`src/rtl/night_phase_sequencer_if.sv`:
```
// Handshake bundle between the night-mode sequencer and its output stage.
// Ports: ew_request/flash_mode (sensor and mode requests into the sequencer),
//        lane_output/load_time/phase/phase_done (light codes and phase timing out).
interface night_phase_sequencer_if #(
  parameter int TIME_W = 7
);
  logic              ew_request;
  logic              flash_mode;
  logic [7:0]        lane_output;
  logic [TIME_W-1:0] load_time;
  logic [2:0]        phase;
  logic              phase_done;

  // master drives the requests and observes the lights; slave is the sequencer
  modport master (
    output ew_request, flash_mode,
    input  lane_output, load_time, phase, phase_done
  );

  modport slave (
    input  ew_request, flash_mode,
    output lane_output, load_time, phase, phase_done
  );
endinterface

```
`src/rtl/night_phase_sequencer.sv`:
```
// Night-mode junction sequencer: main road (N+S) rests green, side road (E+W)
// served on sensor demand through yellow and all-red clearance; optional flashing mode.
// Latency: lane_output/load_time/phase are Moore (registered state); phase_done is
//          combinational from state, counter and the live request inputs. No backpressure.
// Ports: clk, rst (async, active-high); bus (slave modport) carries ew_request,
//        flash_mode in and lane_output {WW,SS,EE,NN}, load_time, phase, phase_done out.
module night_phase_sequencer #(
  parameter int GREEN_MIN   = 20,
  parameter int GREEN_MAX   = 60,
  parameter int YELLOW_TIME = 4,
  parameter int ALLRED_TIME = 2,
  parameter int FLASH_HALF  = 8,
  parameter int TIME_W      = 7
) (
  input  logic                    clk,
  input  logic                    rst,
  night_phase_sequencer_if.slave  bus
);

  typedef enum logic [2:0] {
    NS_GREEN  = 3'd0,
    NS_YELLOW = 3'd1,
    ALLRED_NS = 3'd2,
    EW_GREEN  = 3'd3,
    EW_YELLOW = 3'd4,
    ALLRED_EW = 3'd5,
    FLASH     = 3'd6
  } phase_t;

  // per-direction light codes
  localparam logic [1:0] C_GREEN  = 2'b11;
  localparam logic [1:0] C_YELLOW = 2'b01;
  localparam logic [1:0] C_RED    = 2'b00;
  localparam logic [1:0] C_DARK   = 2'b10;

  // last counter value of each timed phase
  localparam logic [TIME_W-1:0] GMIN_LAST  = TIME_W'(GREEN_MIN - 1);
  localparam logic [TIME_W-1:0] GMAX_LAST  = TIME_W'(GREEN_MAX - 1);
  localparam logic [TIME_W-1:0] YEL_LAST   = TIME_W'(YELLOW_TIME - 1);
  localparam logic [TIME_W-1:0] AR_LAST    = TIME_W'(ALLRED_TIME - 1);
  localparam logic [TIME_W-1:0] FLASH_LAST = TIME_W'(FLASH_HALF - 1);

  phase_t            state, state_nxt;
  logic [TIME_W-1:0] cnt, cnt_nxt;
  logic              req_latch, req_latch_nxt;
  logic              flash_on, flash_on_nxt;
  logic              req;
  logic              done;
  logic [1:0]        ns_code, ew_code;

  assign req = req_latch | bus.ew_request;

  // state register
  always_ff @(posedge clk or posedge rst) begin
    if (rst) begin
      state     <= ALLRED_EW;
      cnt       <= '0;
      req_latch <= 1'b0;
      flash_on  <= 1'b1;
    end else begin
      state     <= state_nxt;
      cnt       <= cnt_nxt;
      req_latch <= req_latch_nxt;
      flash_on  <= flash_on_nxt;
    end
  end

  // next-state logic; done is the exit (or half-period end) condition of the phase
  always_comb begin
    state_nxt = state;
    done      = 1'b0;
    case (state)
      NS_GREEN: begin
        done = ((cnt >= GMIN_LAST) && req) || (cnt == GMAX_LAST);
        if (done) state_nxt = NS_YELLOW;
      end
      NS_YELLOW: begin
        done = (cnt == YEL_LAST);
        if (done) state_nxt = ALLRED_NS;
      end
      ALLRED_NS: begin
        done = (cnt == AR_LAST);
        if (done) state_nxt = bus.flash_mode ? FLASH : EW_GREEN;
      end
      EW_GREEN: begin
        done = (cnt == GMIN_LAST);
        if (done) state_nxt = EW_YELLOW;
      end
      EW_YELLOW: begin
        done = (cnt == YEL_LAST);
        if (done) state_nxt = ALLRED_EW;
      end
      ALLRED_EW: begin
        done = (cnt == AR_LAST);
        if (done) state_nxt = bus.flash_mode ? FLASH : NS_GREEN;
      end
      FLASH: begin
        // leaving flash is immediate; done only marks the half-period boundary
        done = (cnt == FLASH_LAST);
        if (!bus.flash_mode) state_nxt = ALLRED_EW;
      end
      default: state_nxt = ALLRED_EW;
    endcase
  end

  // counter, flash half and side-demand latch updates
  always_comb begin
    cnt_nxt       = cnt + TIME_W'(1);
    flash_on_nxt  = flash_on;
    req_latch_nxt = req_latch;

    // clear on any phase change, and on each flash half-period wrap
    if ((state_nxt != state) || done) cnt_nxt = '0;

    if ((state_nxt == FLASH) && (state != FLASH))
      flash_on_nxt = 1'b1;
    else if ((state == FLASH) && done)
      flash_on_nxt = ~flash_on;

    // entering EW_GREEN serves the demand; clear wins over a same-cycle set
    if ((state_nxt == EW_GREEN) && (state != EW_GREEN))
      req_latch_nxt = 1'b0;
    else if (bus.ew_request && (state != EW_GREEN))
      req_latch_nxt = 1'b1;
  end

  // output decode from registered state only
  always_comb begin
    ns_code       = C_RED;
    ew_code       = C_RED;
    bus.load_time = TIME_W'(ALLRED_TIME);
    case (state)
      NS_GREEN:  begin ns_code = C_GREEN;  bus.load_time = TIME_W'(GREEN_MAX);   end
      NS_YELLOW: begin ns_code = C_YELLOW; bus.load_time = TIME_W'(YELLOW_TIME); end
      EW_GREEN:  begin ew_code = C_GREEN;  bus.load_time = TIME_W'(GREEN_MIN);   end
      EW_YELLOW: begin ew_code = C_YELLOW; bus.load_time = TIME_W'(YELLOW_TIME); end
      FLASH: begin
        bus.load_time = TIME_W'(FLASH_HALF);
        ns_code       = flash_on ? C_YELLOW : C_DARK;
        ew_code       = flash_on ? C_RED    : C_DARK;
      end
      default: ;
    endcase
    bus.lane_output = {ew_code, ns_code, ew_code, ns_code};
  end

  assign bus.phase      = state;
  assign bus.phase_done = done;

endmodule

```
`src/flat_wrapper.sv`:
```
// flat-port wrapper written by rule: the top's interface ports become plain ports
module night_phase_sequencer_flat 
#(
  parameter int GREEN_MIN   = 20,
  parameter int GREEN_MAX   = 60,
  parameter int YELLOW_TIME = 4,
  parameter int ALLRED_TIME = 2,
  parameter int FLASH_HALF  = 8,
  parameter int TIME_W      = 7
)
  (clk, rst, bus_ew_request, bus_flash_mode, bus_lane_output, bus_load_time, bus_phase, bus_phase_done);
  night_phase_sequencer_if #(.TIME_W(TIME_W)) bus_i ();
  input  logic clk;
  input  logic rst;
  input wire logic [$bits(bus_i.ew_request)-1:0] bus_ew_request;
  input wire logic [$bits(bus_i.flash_mode)-1:0] bus_flash_mode;
  output wire logic [$bits(bus_i.lane_output)-1:0] bus_lane_output;
  output wire logic [$bits(bus_i.load_time)-1:0] bus_load_time;
  output wire logic [$bits(bus_i.phase)-1:0] bus_phase;
  output wire logic [$bits(bus_i.phase_done)-1:0] bus_phase_done;
  assign bus_i.ew_request = bus_ew_request;
  assign bus_i.flash_mode = bus_flash_mode;
  assign bus_lane_output = bus_i.lane_output;
  assign bus_load_time = bus_i.load_time;
  assign bus_phase = bus_i.phase;
  assign bus_phase_done = bus_i.phase_done;
  night_phase_sequencer #(.GREEN_MIN(GREEN_MIN), .GREEN_MAX(GREEN_MAX), .YELLOW_TIME(YELLOW_TIME), .ALLRED_TIME(ALLRED_TIME), .FLASH_HALF(FLASH_HALF), .TIME_W(TIME_W)) u_core (.clk(clk), .rst(rst), .bus(bus_i));
endmodule
```
`config.mk`:
```
export PLATFORM = ihp-sg13g2
export DESIGN_NAME = night_phase_sequencer_flat
export DESIGN_NICKNAME = d
export VERILOG_FILES = /design/src/rtl/night_phase_sequencer_if.sv /design/src/rtl/night_phase_sequencer.sv /design/src/flat_wrapper.sv
export SDC_FILE = /design/constraint.sdc
export NUM_CORES = 1
export LEC_CHECK = 0
export ABC_AREA = 1
export BUFFER_PORTS_ARGS = -buffer_cell sg13g2_buf_2
export CORE_AREA = 20 20 83 86
export CTS_BUF_LIST = sg13g2_buf_4 sg13g2_buf_8
export CTS_CLUSTER_DIAMETER = 40
export DETAILED_ROUTE_END_ITERATION = 10
export DIE_AREA = 0 0 103 106
export GPL_ROUTABILITY_DRIVEN = 1
export REMOVE_ABC_BUFFERS = 1
export SYNTH_ARGS = -nofsm -noshare
export SYNTH_HDL_FRONTEND = slang
export SYNTH_SLANG_ARGS = --single-unit
```
`constraint.sdc`:
```
create_clock -name clk -period 1.65 [get_ports clk]
set_clock_uncertainty 0.2 [all_clocks]
set_input_delay 0 -clock clk [delete_from_list [all_inputs] [get_ports clk]]
set_output_delay 0 -clock clk [all_outputs]
set_load 0.02 [all_outputs]
```
=== Word level (Yosys, flattened, before mapping) ===
Cells that the tools add are included.

* Multiplexer cells: 21
* Bitwise operators: 2
* Reduce and logical (&&, ||, !) cells: 12
* Equality and inequality tests: 16
* Order comparisons: 1
* $add $sub $neg: 1

{| class="wikitable"
|+ Operators with widths
! kind !! number
|-
| 2-to-1 mux 3 bit || 9
|-
| one-hot mux 6 bit (4 select lines) || 1
|-
| one-hot mux 3 bit (7 select lines) || 1
|-
| == test 3 bit (second input constant) || 4
|-
| one-hot mux 2 bit (3 select lines) || 2
|-
| == test 3 x 2 -> 1 bit (second input constant) || 3
|-
| adder 7 x 1 -> 7 bit (second input constant) || 1
|-
| == test 7 x 1 -> 1 bit (second input constant) || 1
|-
| == test 7 x 2 -> 1 bit (second input constant) || 1
|-
| == test 7 x 3 -> 1 bit (second input constant) || 1
|-
| == test 7 x 5 -> 1 bit (second input constant) || 1
|-
| == test 7 x 6 -> 1 bit (second input constant) || 1
|-
| greater-or-equal comparator 7 x 5 -> 1 bit (second input constant) || 1
|-
| 2-to-1 mux 7 bit || 1
|-
| logical AND 1 bit || 5
|-
| one-hot mux 1 bit (5 select lines) || 1
|-
| 2-to-1 mux 1 bit || 4
|-
| 2-to-1 mux 2 bit || 2
|-
| nonzero test 2 bit || 2
|-
| OR reduction 2 bit || 2
|-
| == test 3 x 1 -> 1 bit (second input constant) || 1
|-
| zero test 3 bit || 1
|-
| != test 3 x 2 -> 1 bit (second input constant) || 1
|-
| != test 3 bit || 1
|-
| other kinds (4) || 5
|}

* Output and inout port bits: 19
* Logic and storage cells: 57
* Bits in registers: 12

=== Logic depth before layout (Yosys ltp) ===
Gate-level depths: netlist of run 1.

* Word-level depth: 8
* Gate-level depth with buffers: 9

=== Least setup slack after synthesis of run 1 ===
No wires, ideal clock.

* Path type: reg-to-reg
* From: register u_core.state[1] (netlist: u_core.bus.phase[1])
* To: register u_core.cnt[1]
* Cell stages (with the launch flop): 8
* Clock period less this slack: 1231 ps
* Arrival time: 907 ps
* Slack: 419 ps
* Data required time: 1326 ps
* Path through: dfrbpq_1 -> inv_1 -> nand2_1 -> nor2_1 -> nand2_1 -> nand3_1 -> buf_4 -> nor3_1

* Longest elaborated chain between the ends: 5

{| class="wikitable"
|+ Ends and longest elaborated chain
! item !! RTL line !! source
|-
| start: declaration || night_phase_sequencer.sv:43 || <nowiki>phase_t state, state_nxt;</nowiki>
|-
| start signal: assignment || night_phase_sequencer.sv:61 || <nowiki>state <= state_nxt;</nowiki>
|-
| == test 3 x 1 -> 1 bit (tied with other cells) || night_phase_sequencer.sv:72 || <nowiki>case (state)</nowiki>
|-
| OR reduction 2 bit (no source line) || n/a ||
|-
| one-hot mux 1 bit (5 select lines) * || night_phase_sequencer.sv:72 ||
|-
| named net bus_phase_done || flat_wrapper.sv:20 || <nowiki>output wire logic [$bits(bus_i.phase_done)-1:0] bus_phase_done;</nowiki>
|-
| logical OR 1 bit * || night_phase_sequencer.sv:113 || <nowiki>if ((state_nxt != state) || done) cnt_nxt = '0;</nowiki>
|-
| 2-to-1 mux 7 bit * || night_phase_sequencer.sv:113 ||
|-
| named net u_core.cnt_nxt[1] || night_phase_sequencer.sv:44 || <nowiki>logic [TIME_W-1:0] cnt, cnt_nxt;</nowiki>
|-
| end signal: assignment || night_phase_sequencer.sv:62 || <nowiki>cnt <= cnt_nxt;</nowiki>
|-
| end: declaration || night_phase_sequencer.sv:44 ||
|}

Mark *: on every way through the listed nets, which the timed path passes. The rest lies on a longest branch.
A chain may end at the register's enable or synchronous reset.

=== Final worst setup path of run 1 ===
* From: register u_core.state[2] (netlist: u_core.bus.phase[2])
* To: output bus_phase_done

* Longest elaborated chain between the ends: 3

{| class="wikitable"
|+ Ends and longest elaborated chain
! item !! RTL line
|-
| == test 3 x 1 -> 1 bit (tied with other cells) || night_phase_sequencer.sv:72
|-
| OR reduction 2 bit (no source line) || n/a
|-
| one-hot mux 1 bit (5 select lines) * || night_phase_sequencer.sv:72
|-
| end: declaration || flat_wrapper.sv:20
|}

Every way passes the cells marked *; elsewhere a longest branch is shown, timed or not.

==> impl_metrics.csv, run 1 <==
group,metric,value,unit
yosys,synth_cell_type_count,22,
clocking,cts.htree.levels,1,
clocking,tritoncts.num_buffers,3,
clocking,tritoncts,"built",
place,io_buffers,20,
pwr,power.density,824,nW/um^2
yosys,post_synth_most_frequent_cells,"sg13g2_nand2_1, sg13g2_nor2_1, sg13g2_dfrbpq_1",
cells_and_area,register_area,588,um^2
cells_and_area,syn_to_final_growth,15.3,%
cells_and_area,drive_gt1_share,30.4,%
global_route,global_route_congestion_overflow_total,0,
pwr,p_leak,127,nW
cells_and_area,finalCoreUtilization,49.2,%
floorplan,design.portCount,23,
critical_path,setup.worst_path.end_class,"output port",
clocking,ctsResizeCount,0,
clocking,clock_sinks,12,
routing,metal3WireLength,1.33,mm
cells_and_area,final_nets,154,
clocking,cts_root_buffer,"sg13g2_buf_4",
routing,routedLengthmetal2,1.85,mm
sta,fin_setup_tns,0,ns
floorplan,die_area,10900,um^2
floorplan,initial_utilization,42.6,%
cells_and_area,multi_input_logic_area,875,um^2
routing,routed-wl-metal4,54,um
pwr,ir_drop,6.87,mV
flow_run,drv.max_cap_violation_count,0,
floorplan,tap-cell-count,0,
routing,wl_per_cell,21.9,um
clocking,insertion_delay,0.17,ns
sta,fmax,687,MHz
critical_path,worstSetupPathType,"reg2out",
yosys,yosysMostFrequentCell,"sg13g2_nand2_1",
sta,post_route_fraction_of_the_period_consumed_by_the_critical_path,88.2,%
global_route,first_global_vias,853,
place,pre_cts_ws,0.253,ns
sta,setup_viol_count_final,0,
yosys,ys_dominant_reg_cell,"sg13g2_dfrbpq_1",
sta,slew_headroom,89.5,%
critical_path,worst_path_arrival,1.26,ns
critical_path,cp.required,1.45,ns
yosys,cell_area_synth,1610,um^2
sta,drv_fanout,0,
yosys,synth_largest_area_cell,"sg13g2_dfrbpq_1",
sta,finalWorstPathRequiredPeriod,1.46,ns
routing,totalWireLength,3.24,mm
floorplan,fp.dieH,106,um
global_route,antenna_found_initial,0,
yosys,synth_area_per_cell,12.8,um^2
routing,post-route-drc-count,0,
global_route,grt_usage,4.26,%
routing,antenna_violating_nets_left,0,
routing,drt-pass1-iter-count,4,
global_route,grt_pass1_wl,5.13,mm
routing,drt_first_iter_violations,67,
sta,worst-slew-pin-transition,0.264,ns
clocking,path_clk_slew,0.05,ns
worst_hold_path,min-delay-path-class,"reg2reg",
floorplan,placementRows,16,
routing,top_layer_used,"Metal4",
cells_and_area,n_antenna_cell,0,
clocking,ctsLongestPathBuffers,2,
yosys,yosys-top-cells-area,"sg13g2_dfrbpq_1, sg13g2_nand2_1, sg13g2_nor2_1, sg13g2_nor2_2, sg13g2_a21oi_1",
yosys,synth.yosys.warnings,1,
status,run_status,"finished, final reports clean",
global_route,grt_max_degree,9,
routing,num_vias,838,
sta,timing_max_transition_violations_final,0,
cells_and_area,final.fill_count,241,
sta,finalHoldViolations,0,
yosys,synth-seq-area-share,36.5,%
floorplan,chipWidth,103,um
critical_path,critical_path.max_fanout,8,
place,place_hpwl,2.59,mm
sta,setup_repair_after_global_routing_missed_its_margin,"no",
yosys,synthesis.instances,126,
yosys,ys_ff_latch,12,
sta,finalWorstSetupSlack,0.194,ns
critical_path,start_kind,"register",
routing,vias_per_cell,5.66,
floorplan,design.core.area,3770,um^2
yosys,yosysTopAreaCellShare,36.5,%
place,gp_routability_congestion,0.477,
where the power goes:
part	switching [W]	internal [W]
registers	0.0000860	0.000536
clock network	0.0000654	0.0000670
logic	0.000495	0.000280
total	0.000646	0.000883
area by class of cell:
class                      instances  share of cell area [%]
clock buffer                       3                    2.35
sequential                        12                    31.7
multi-input combinational         93                    47.1
tie                                2                   0.782
inverter                          13                    4.40
timing repair buffer              25                    13.7
routing by layer:
metal | GRT usage (%) | vias to the layer above
Metal5 | 0 | -
Metal4 | 0 | 0
Metal3 | 6.29 | 14
Metal2 | 11.5 | 374
Metal1 | - | 450
cell families (layout without fill, tap and decap cells):
group,Yosys count,after routing,share of synthesized area [%]
buffers and inverters,20,41,8.68
AO/OA/AOI/OAI,17,17,9.92
XOR/XNOR,6,6,5.41
AND/OR/NAND/NOR,70,70,39.0
flip-flops,12,12,36.5
other,1,2,0.451
metrics by stage:
stage          cell area [um^2]  cells  hold WS (ns)  power (W)
2_1_floorplan              1560    120       -0.0760    0.00113
3_3_place_gp               1750    141        0.0360    0.00140
3_5_place_dp               1750    141        0.0238    0.00140
4_1_cts                    1860    148         0.175    0.00154
5_1_grt                    1860    148         0.197    0.00163
6_report                   1860    148         0.180    0.00153
sequential cells by signal, indices dropped and copies added (netlist names):
| signal | count |
|---|---|
| u_core.flash_on | 1 |
| u_core.bus.phase | 3 |
| u_core.cnt | 7 |
| u_core.req_latch | 1 |
cell usage in the layout, fill, tap and decap left out, types with 2 or more instances in the layout:
cell and count:
sg13g2_dfrbpq_1 12, sg13g2_nand2_1 17, sg13g2_nand2b_1 3, sg13g2_xnor2_1 4, sg13g2_xor2_1 2, sg13g2_nor2b_1 3
sg13g2_nor2_2 8, sg13g2_inv_1 9, sg13g2_nand3_1 7, sg13g2_buf_4 3, sg13g2_nand2_2 6, sg13g2_nor2_1 14
sg13g2_buf_2 20, sg13g2_o21ai_1 8, sg13g2_nor3_1 8, sg13g2_dlygate4sd3_1 4, sg13g2_a21oi_1 8, sg13g2_nor3_2 3
sg13g2_inv_2 3, sg13g2_tielo 2
critical path: stages, from the launching register on:
cell,delay (ns)
sg13g2_dfrbpq_1,0.25
sg13g2_inv_2,0.11
sg13g2_nand2_2,0.10
sg13g2_nor2_1,0.05
sg13g2_nand2_1,0.05
sg13g2_nor2b_1,0.10
sg13g2_nand3_1,0.24
sg13g2_buf_2,0.17
what timing repair did:
item	4_1_cts	5_1_grt
hold buffers	4	0
setup buffers	0	0
hold endpoints to repair	10	0
path summary, 6_finish.rpt:
| path | from | end | slack [ns] | cells after the start |
|---|---|---|---|---|
| max | u_core.bus.phase[2] | bus_phase_done | 0.19 | 7 |
| min | u_core.cnt[5] | u_core.cnt[5] | 0.18 | 2 |
| max reg2reg | u_core.bus.phase[2] | u_core.cnt[2] | 0.25 | 7 |
| min reg2reg | u_core.cnt[5] | u_core.cnt[5] | 0.18 | 2 |
| max in group asynchronous | rst | u_core.cnt[2] | 0.65 | 4 |
| min in group asynchronous | rst | u_core.flash_on | 0.34 | 3 |
Note: power is estimated with default switching activity, not from simulation.
==> run 2, diff against run 1 <==
Settings changed: ABC_AREA 1 to default, CAP_MARGIN from default to 0, PLACE_DENSITY from default to 0.68.
==> impl_metrics.csv, run 2 <==
group,metric,value,unit
pwr,pwr-share-clk,7.9,%
global_route,antenna_found_initial,0,
clocking,insertion_delay,0.18,ns
pwr,power.density,809,nW/um^2
routing,routedLengthmetal2,1.88,mm
routing,wl_per_cell,22.8,um
floorplan,fp.dieH,106,um
cells_and_area,finalCoreUtilization,54.1,%
cells_and_area,drive_gt1_share,20.6,%
floorplan,chipWidth,103,um
sta,fin_setup_tns,0,ns
pwr,p_leak,115,nW
place,gp_routability_congestion,0.544,
floorplan,placementRows,16,
global_route,global_route_congestion_overflow_total,0,
floorplan,design.portCount,23,
clocking,tritoncts,"built",
sta,finalHoldViolations,0,
global_route,grt_max_degree,9,
pwr,power_frac_comb,54.2,%
critical_path,critical_path.max_fanout,5,
yosys,ys_ff_latch,12,
worst_hold_path,min-delay-path-class,"reg2reg",
clocking,clock_sinks,12,
yosys,cell_area_synth,1780,um^2
sta,worst-slew-pin-transition,0.235,ns
place,place_hpwl,3.02,mm
yosys,ys_dominant_reg_cell,"sg13g2_dfrbpq_1",
critical_path,critical_path.cell_chain,"nor3_1 -> buf_1 -> nor2b_1 -> nand4_1 -> nand3b_1 -> buf_2",
routing,routed-wl-metal4,86,um
floorplan,die_area,10900,um^2
critical_path,reg2reg_setup_slack,0.22,ns
yosys,synth_cell_type_count,27,
cells_and_area,most-common-layout-cells,"sg13g2_buf_2, sg13g2_nor2_1, sg13g2_nand2_1, sg13g2_o21ai_1, sg13g2_dfrbpq_1",
flow_run,drv.max_cap_violation_count,0,
routing,metal3WireLength,1.80,mm
pwr,share_of_total_power_consumed_by_net_switching,41.6,%
floorplan,design.core.area,3770,um^2
cells_and_area,largest_register_ff_count,7,
routing,drt_first_iter_violations,60,
critical_path,worst_path_arrival,1.30,ns
critical_path,worstSetupPathType,"reg2out",
global_route,first_global_vias,1009,
routing,post-route-drc-count,0,
yosys,synth_area_per_cell,12.8,um^2
routing,totalWireLength,3.77,mm
cells_and_area,syn_to_final_growth,15.0,%
pwr,p_switching,0.000687,W
place,io_buffers,20,
pwr,ir_drop,5.63,mV
routing,antenna_violating_nets_left,0,
cells_and_area,final_common_cell,"sg13g2_buf_2",
sta,fmax,665,MHz
clocking,cts_root_buffer,"sg13g2_buf_4",
clocking,cts.htree.levels,1,
sta,setup_repair_after_global_routing_missed_its_margin,"no",
routing,vias_per_cell,6.22,
sta,post_route_fraction_of_the_period_consumed_by_the_critical_path,91.2,%
cells_and_area,layout.cells.non_filler,165,
pwr,intPower,0.000965,W
sta,finalWorstSetupSlack,0.146,ns
critical_path,start_kind,"register",
critical_path,cp.required,1.45,ns
floorplan,tap-cell-count,0,
routing,drt-pass1-iter-count,4,
place,pre_cts_ws,0.0289,ns
cells_and_area,final.fill_count,231,
sta,timing_max_transition_violations_final,0,
sta,finalWorstPathRequiredPeriod,1.50,ns
routing,num_vias,1027,
status,run_status,"finished, final reports clean",
pwr,power_frac_seq,37.9,%
floorplan,initial_utilization,47.1,%
cells_and_area,final_nets,171,
yosys,post_synth_most_frequent_cells,"sg13g2_dfrbpq_1, sg13g2_nand2_1, sg13g2_nor2_1, sg13g2_o21ai_1, sg13g2_buf_1",
yosys,yosys-top-cells-area,"sg13g2_dfrbpq_1, sg13g2_o21ai_1, sg13g2_nand2_1, sg13g2_nor2_1, sg13g2_buf_1",
yosys,synthesis.instances,139,
sta,drv_fanout,0,
clocking,path_clk_slew,0.05,ns
yosys,synth.yosys.warnings,1,
yosys,yosysTopAreaCellShare,33.1,%
global_route,grt_usage,5.17,%
cells_and_area,n_antenna_cell,0,
clocking,tritoncts.num_buffers,3,
critical_path,setup.worst_path.end_class,"output port",
cells_and_area,register_area,588,um^2
sta,slew_headroom,90.6,%
cells_and_area,multi_input_logic_area,1010,um^2
critical_path,critical_path.max_stage_delay,0.23,ns
critical_path,crit_path_top_delay_cell,"sg13g2_dfrbpq_1",
place,dpl.cell_count,158,
clocking,ctsLongestPathBuffers,2,
yosys,synth-seq-area-share,33.1,%
yosys,synth_largest_area_cell,"sg13g2_dfrbpq_1",
global_route,grt_pass1_wl,6.19,mm
sta,setup_viol_count_final,0,
cells_and_area,regMostFlops,"u_core.cnt",
-- run 2: changes by cell type after synthesis, moves of 3 or more --
| cell | before | now |
|---|---|---|
| sg13g2_nand2_2 | 6 | 0 |
| sg13g2_nand3b_1 | 0 | 6 |
| sg13g2_buf_1 | 6 | 11 |
| sg13g2_nand2_1 | 17 | 12 |
| sg13g2_and2_1 | 0 | 4 |
| sg13g2_nand4_1 | 0 | 4 |
| sg13g2_o21ai_1 | 8 | 12 |
| sg13g2_a22oi_1 | 0 | 3 |
| sg13g2_inv_2 | 3 | 0 |
| sg13g2_nor3_1 | 8 | 5 |
| sg13g2_nor3_2 | 3 | 0 |
-- run 2: power by group through the flow --
stage          Clock [W]  Sequential [W]  Combinational [W]
2_1_floorplan          0        0.000650           0.000539
3_3_place_gp           0        0.000626           0.000859
3_5_place_dp           0        0.000630           0.000875
4_1_cts         0.000136        0.000625           0.000886
5_1_grt         0.000149        0.000639           0.000994
6_report        0.000131        0.000627           0.000896
-- run 2: worst paths after layout --
check | from | endpoint | cells past startpoint
worst max-delay path | u_core.cnt[6] | bus_phase_done | 6
worst max register to register | u_core.cnt[6] | u_core.cnt[2] | 6
min in group asynchronous | rst | u_core.bus.phase[1] | 3
max in group asynchronous | rst | u_core.cnt[2] | 4
worst min register to register | u_core.req_latch | u_core.req_latch | 2
worst min-delay path | u_core.req_latch | u_core.req_latch | 2
-- run 2: final cells by class --
cell class                 instances  share of cell area (%)
multi-input combinational        102                    49.2
sequential                        12                    28.8
timing repair buffer              37                    16.8
inverter                           9                    2.40
clock buffer                       3                    2.13
tie                                2                   0.710
-- run 2: critical path, delay by kind of cell, from the launching register on --
| kind | cells | cell delay (ns) |
|---|---|---|
| and+or+nand+nor | 4 | 0.67 |
| DFF | 1 | 0.23 |
| buffers and inverters | 2 | 0.24 |
-- run 2: repair_timing --
item                                    CTS  global route
setup buffers                             0             1
hold buffers                              3             0
hold endpoints to repair                  7             0
endpoints found under the setup margin    0             7
resized for setup                         0             0
-- run 2: layer usage --
| metal | global-route usage (%) | part of all wire, % |
|---|---|---|
| Metal5 | 0 | 0 |
| Metal4 | 0 | 2.3 |
| Metal3 | 7.87 | 48 |
| Metal2 | 13.7 | 50 |
-- run 2: cell families after synthesis --
group	synth area share, %
AND/OR/NAND/NOR	37.0
AO/OA/AOI/OAI	13.7
buffers and inverters	9.91
flip-flops	33.1
XOR/XNOR	4.90
multiplexers	1.02
other	0.409
-- run 2: through the flow --
stage	hold WS, ns	area [um^2]	total power [W]
floorplan	-0.0958	1660	0.00119
global placement	-0.0127	1940	0.00148
detailed placement	-0.00740	1940	0.00150
CTS	0.116	2030	0.00165
global route	0.134	2040	0.00178
finish	0.114	2040	0.00165
==> run 3, diff against run 2 <==
==> constraint.sdc (replaced) <==
create_clock -name clk -period 1.65 [get_ports clk]
set_clock_uncertainty 0.2 [all_clocks]
set_input_delay 0.33 -clock clk [delete_from_list [all_inputs] [get_ports clk]]
set_output_delay 0.33 -clock clk [all_outputs]
set_load 0.02 [all_outputs]
==> impl_metrics.csv, run 3 (synthesis results as in run 2) <==
group,metric,value,unit
status,run_status,"finished, final reports clean",
routing,vias_per_cell,6.27,
cells_and_area,drive_gt1_share,28.4,%
worst_hold_path,hold_end,"u_core.req_latch",
critical_path,worstSetupPathType,"reg2out",
critical_path,critical_path.max_fanout,5,
global_route,grt_usage,4.94,%
global_route,grt_pass1_wl,6.07,mm
place,gp_routability_congestion,0.544,
sta,drv_fanout,0,
clocking,cts.htree.levels,1,
routing,totalWireLength,3.86,mm
critical_path,crit-reg2reg-launch,"u_core.cnt[5]",
place,placedInstanceArea,1940,um^2
clocking,clock_sinks,12,
routing,post-route-drc-count,0,
pwr,ir_drop,7.04,mV
floorplan,design.core.area,3770,um^2
cells_and_area,most-common-layout-cells,"sg13g2_buf_2, sg13g2_buf_1, sg13g2_nand2_1, sg13g2_o21ai_1, sg13g2_nor2_1",
sta,slew_headroom,82.8,%
cells_and_area,stdcell_area,2090,um^2
floorplan,die_area,10900,um^2
floorplan,chipWidth,103,um
cells_and_area,regMostFlops,"u_core.cnt",
clocking,tritoncts.num_buffers,3,
clocking,ctsLongestPathBuffers,2,
clocking,path_clk_slew,0.04,ns
routing,drt_first_iter_violations,87,
global_route,grt_max_degree,9,
sta,setup_repair_after_global_routing_missed_its_margin,"yes",
worst_hold_path,min_path_cells,2,
critical_path,rr_endpoint,"u_core.cnt[4]",
floorplan,tap-cell-count,0,
routing,num_vias,1060,
global_route,first_global_vias,1046,
pwr,p_leak,114,nW
global_route,antenna_found_initial,0,
floorplan,initial_utilization,47.1,%
cells_and_area,final.fill_count,234,
sta,timing_max_transition_violations_final,0,
worst_hold_path,min-delay-path-class,"reg2reg",
sta,setup_viol_count_final,0,
routing,wl_per_cell,22.8,um
sta,finalWorstSetupSlack,0.0282,ns
place,place_hpwl,3.00,mm
clocking,cts_hold_buffers,0,
routing,antenna_violating_nets_left,0,
floorplan,placementRows,16,
critical_path,worst_path_arrival,1.09,ns
pwr,power.density,809,nW/um^2
clocking,tritoncts,"built",
cells_and_area,final_nets,175,
clocking,insertion_delay,0.17,ns
routing,drt-pass1-iter-count,4,
flow_run,drv.max_cap_violation_count,0,
critical_path,cp.required,1.12,ns
sta,post_route_fraction_of_the_period_consumed_by_the_critical_path,98.3,%
critical_path,setup.worst_path.end_class,"output port",
place,pre_cts_ws,0.0655,ns
cells_and_area,n_antenna_cell,0,
global_route,global_route_congestion_overflow_total,0,
cells_and_area,final_common_cell,"sg13g2_buf_2",
cells_and_area,syn_to_final_growth,17.6,%
floorplan,design.portCount,23,
critical_path,worst_reg2reg_path_length_in_cells,5,
sta,finalWorstPathRequiredPeriod,1.62,ns
pwr,report.power.total,0.00169,W
sta,fmax,617,MHz
place,io_buffers,20,
critical_path,start_kind,"register",
sta,worst-slew-pin-transition,0.432,ns
worst_hold_path,hp-start,"u_core.req_latch",
clocking,cts_root_buffer,"sg13g2_buf_4",
sta,finalHoldViolations,0,
critical_path,reg2reg_setup_slack,0.17,ns
floorplan,fp.dieH,106,um
cells_and_area,largest_register_ff_count,7,
-- run 3: cell types whose count changed in the layout (fill, tap and decap cells not counted), moves of 3 or more --
cell | before | now
sg13g2_buf_1 | 11 | 15
sg13g2_dfrbpq_2 | 0 | 6
sg13g2_dlygate4sd3_1 | 3 | 0
sg13g2_dfrbpq_1 | 12 | 6
sg13g2_buf_2 | 22 | 25
-- run 3: layout make-up --
cell class                      count  area (um^2)  share of cell area (%)
Multi-Input combinational cell    102         1030                    49.3
Sequential cell                    12          599                    28.7
Clock buffer                        3         43.5                    2.09
Timing Repair Buffer               41          350                    16.8
Inverter                            9         50.8                    2.43
Tie cell                            2         14.5                   0.695
-- run 3: worst max path at each step --
stage	start	end	slack, ns	cells past startpoint
6_report	u_core.cnt[5]	bus_phase_done	0.03	6
5_1_grt	u_core.cnt[4]	bus_phase_done	-0.04	6
4_1_cts	u_core.cnt[2]	bus_phase_done	0.02	6
3_5_place_dp	u_core.cnt[6]	bus_phase_done	0.07	5
3_3_place_gp	u_core.cnt[5]	bus_phase_done	0.07	5
2_1_floorplan	u_core.bus.phase[1]	bus_lane_output[1]	0.21	4
-- run 3: critical path, stage by stage, from the launching register on --
cell             delay (ns)
sg13g2_dfrbpq_2        0.22
sg13g2_nor4_2          0.16
sg13g2_buf_2           0.13
sg13g2_nand2_1         0.07
sg13g2_o21ai_1         0.13
sg13g2_nand3b_1        0.11
sg13g2_buf_2           0.11
-- run 3: routing by layer --
layer / global-route usage [%] / vias up / wire, um
Metal3: 7.50 / 50 / 1750
Metal2: 12.6 / 481 / 1820
Metal4: 0.460 / 0 / 286
Metal1: - / 529 / -
Metal5: 0 / - / 0
-- run 3: repair_timing --
item / in CTS / in global routing
endpoints found under the hold margin: 0 / 0
pin swaps: 1 / 6
resized for setup: 6 / 8
setup buffers: 2 / 6
setup endpoints to repair: 1 / 3
-- run 3: power by group --
group          switching, W  internal (W)
Clock             0.0000587     0.0000668
Combinational      0.000538      0.000379
Sequential        0.0000972      0.000551
-- run 3: per-stage QoR --
| step | cells | TNS, ns | hold WS, ns | utilization, % |
|---|---|---|---|---|
| final | 169 | 0 | 0.116 | 55.3 |
| after detailed placement | 158 | 0 | 0.112 | 51.5 |
| after global routing | 169 | -0.0432 | 0.145 | 55.3 |
| after global placement | 158 | 0 | 0.0981 | 51.5 |
| after floorplan | 125 | 0 | 0.0655 | - |
| after CTS | 163 | 0 | 0.125 | 53.5 |
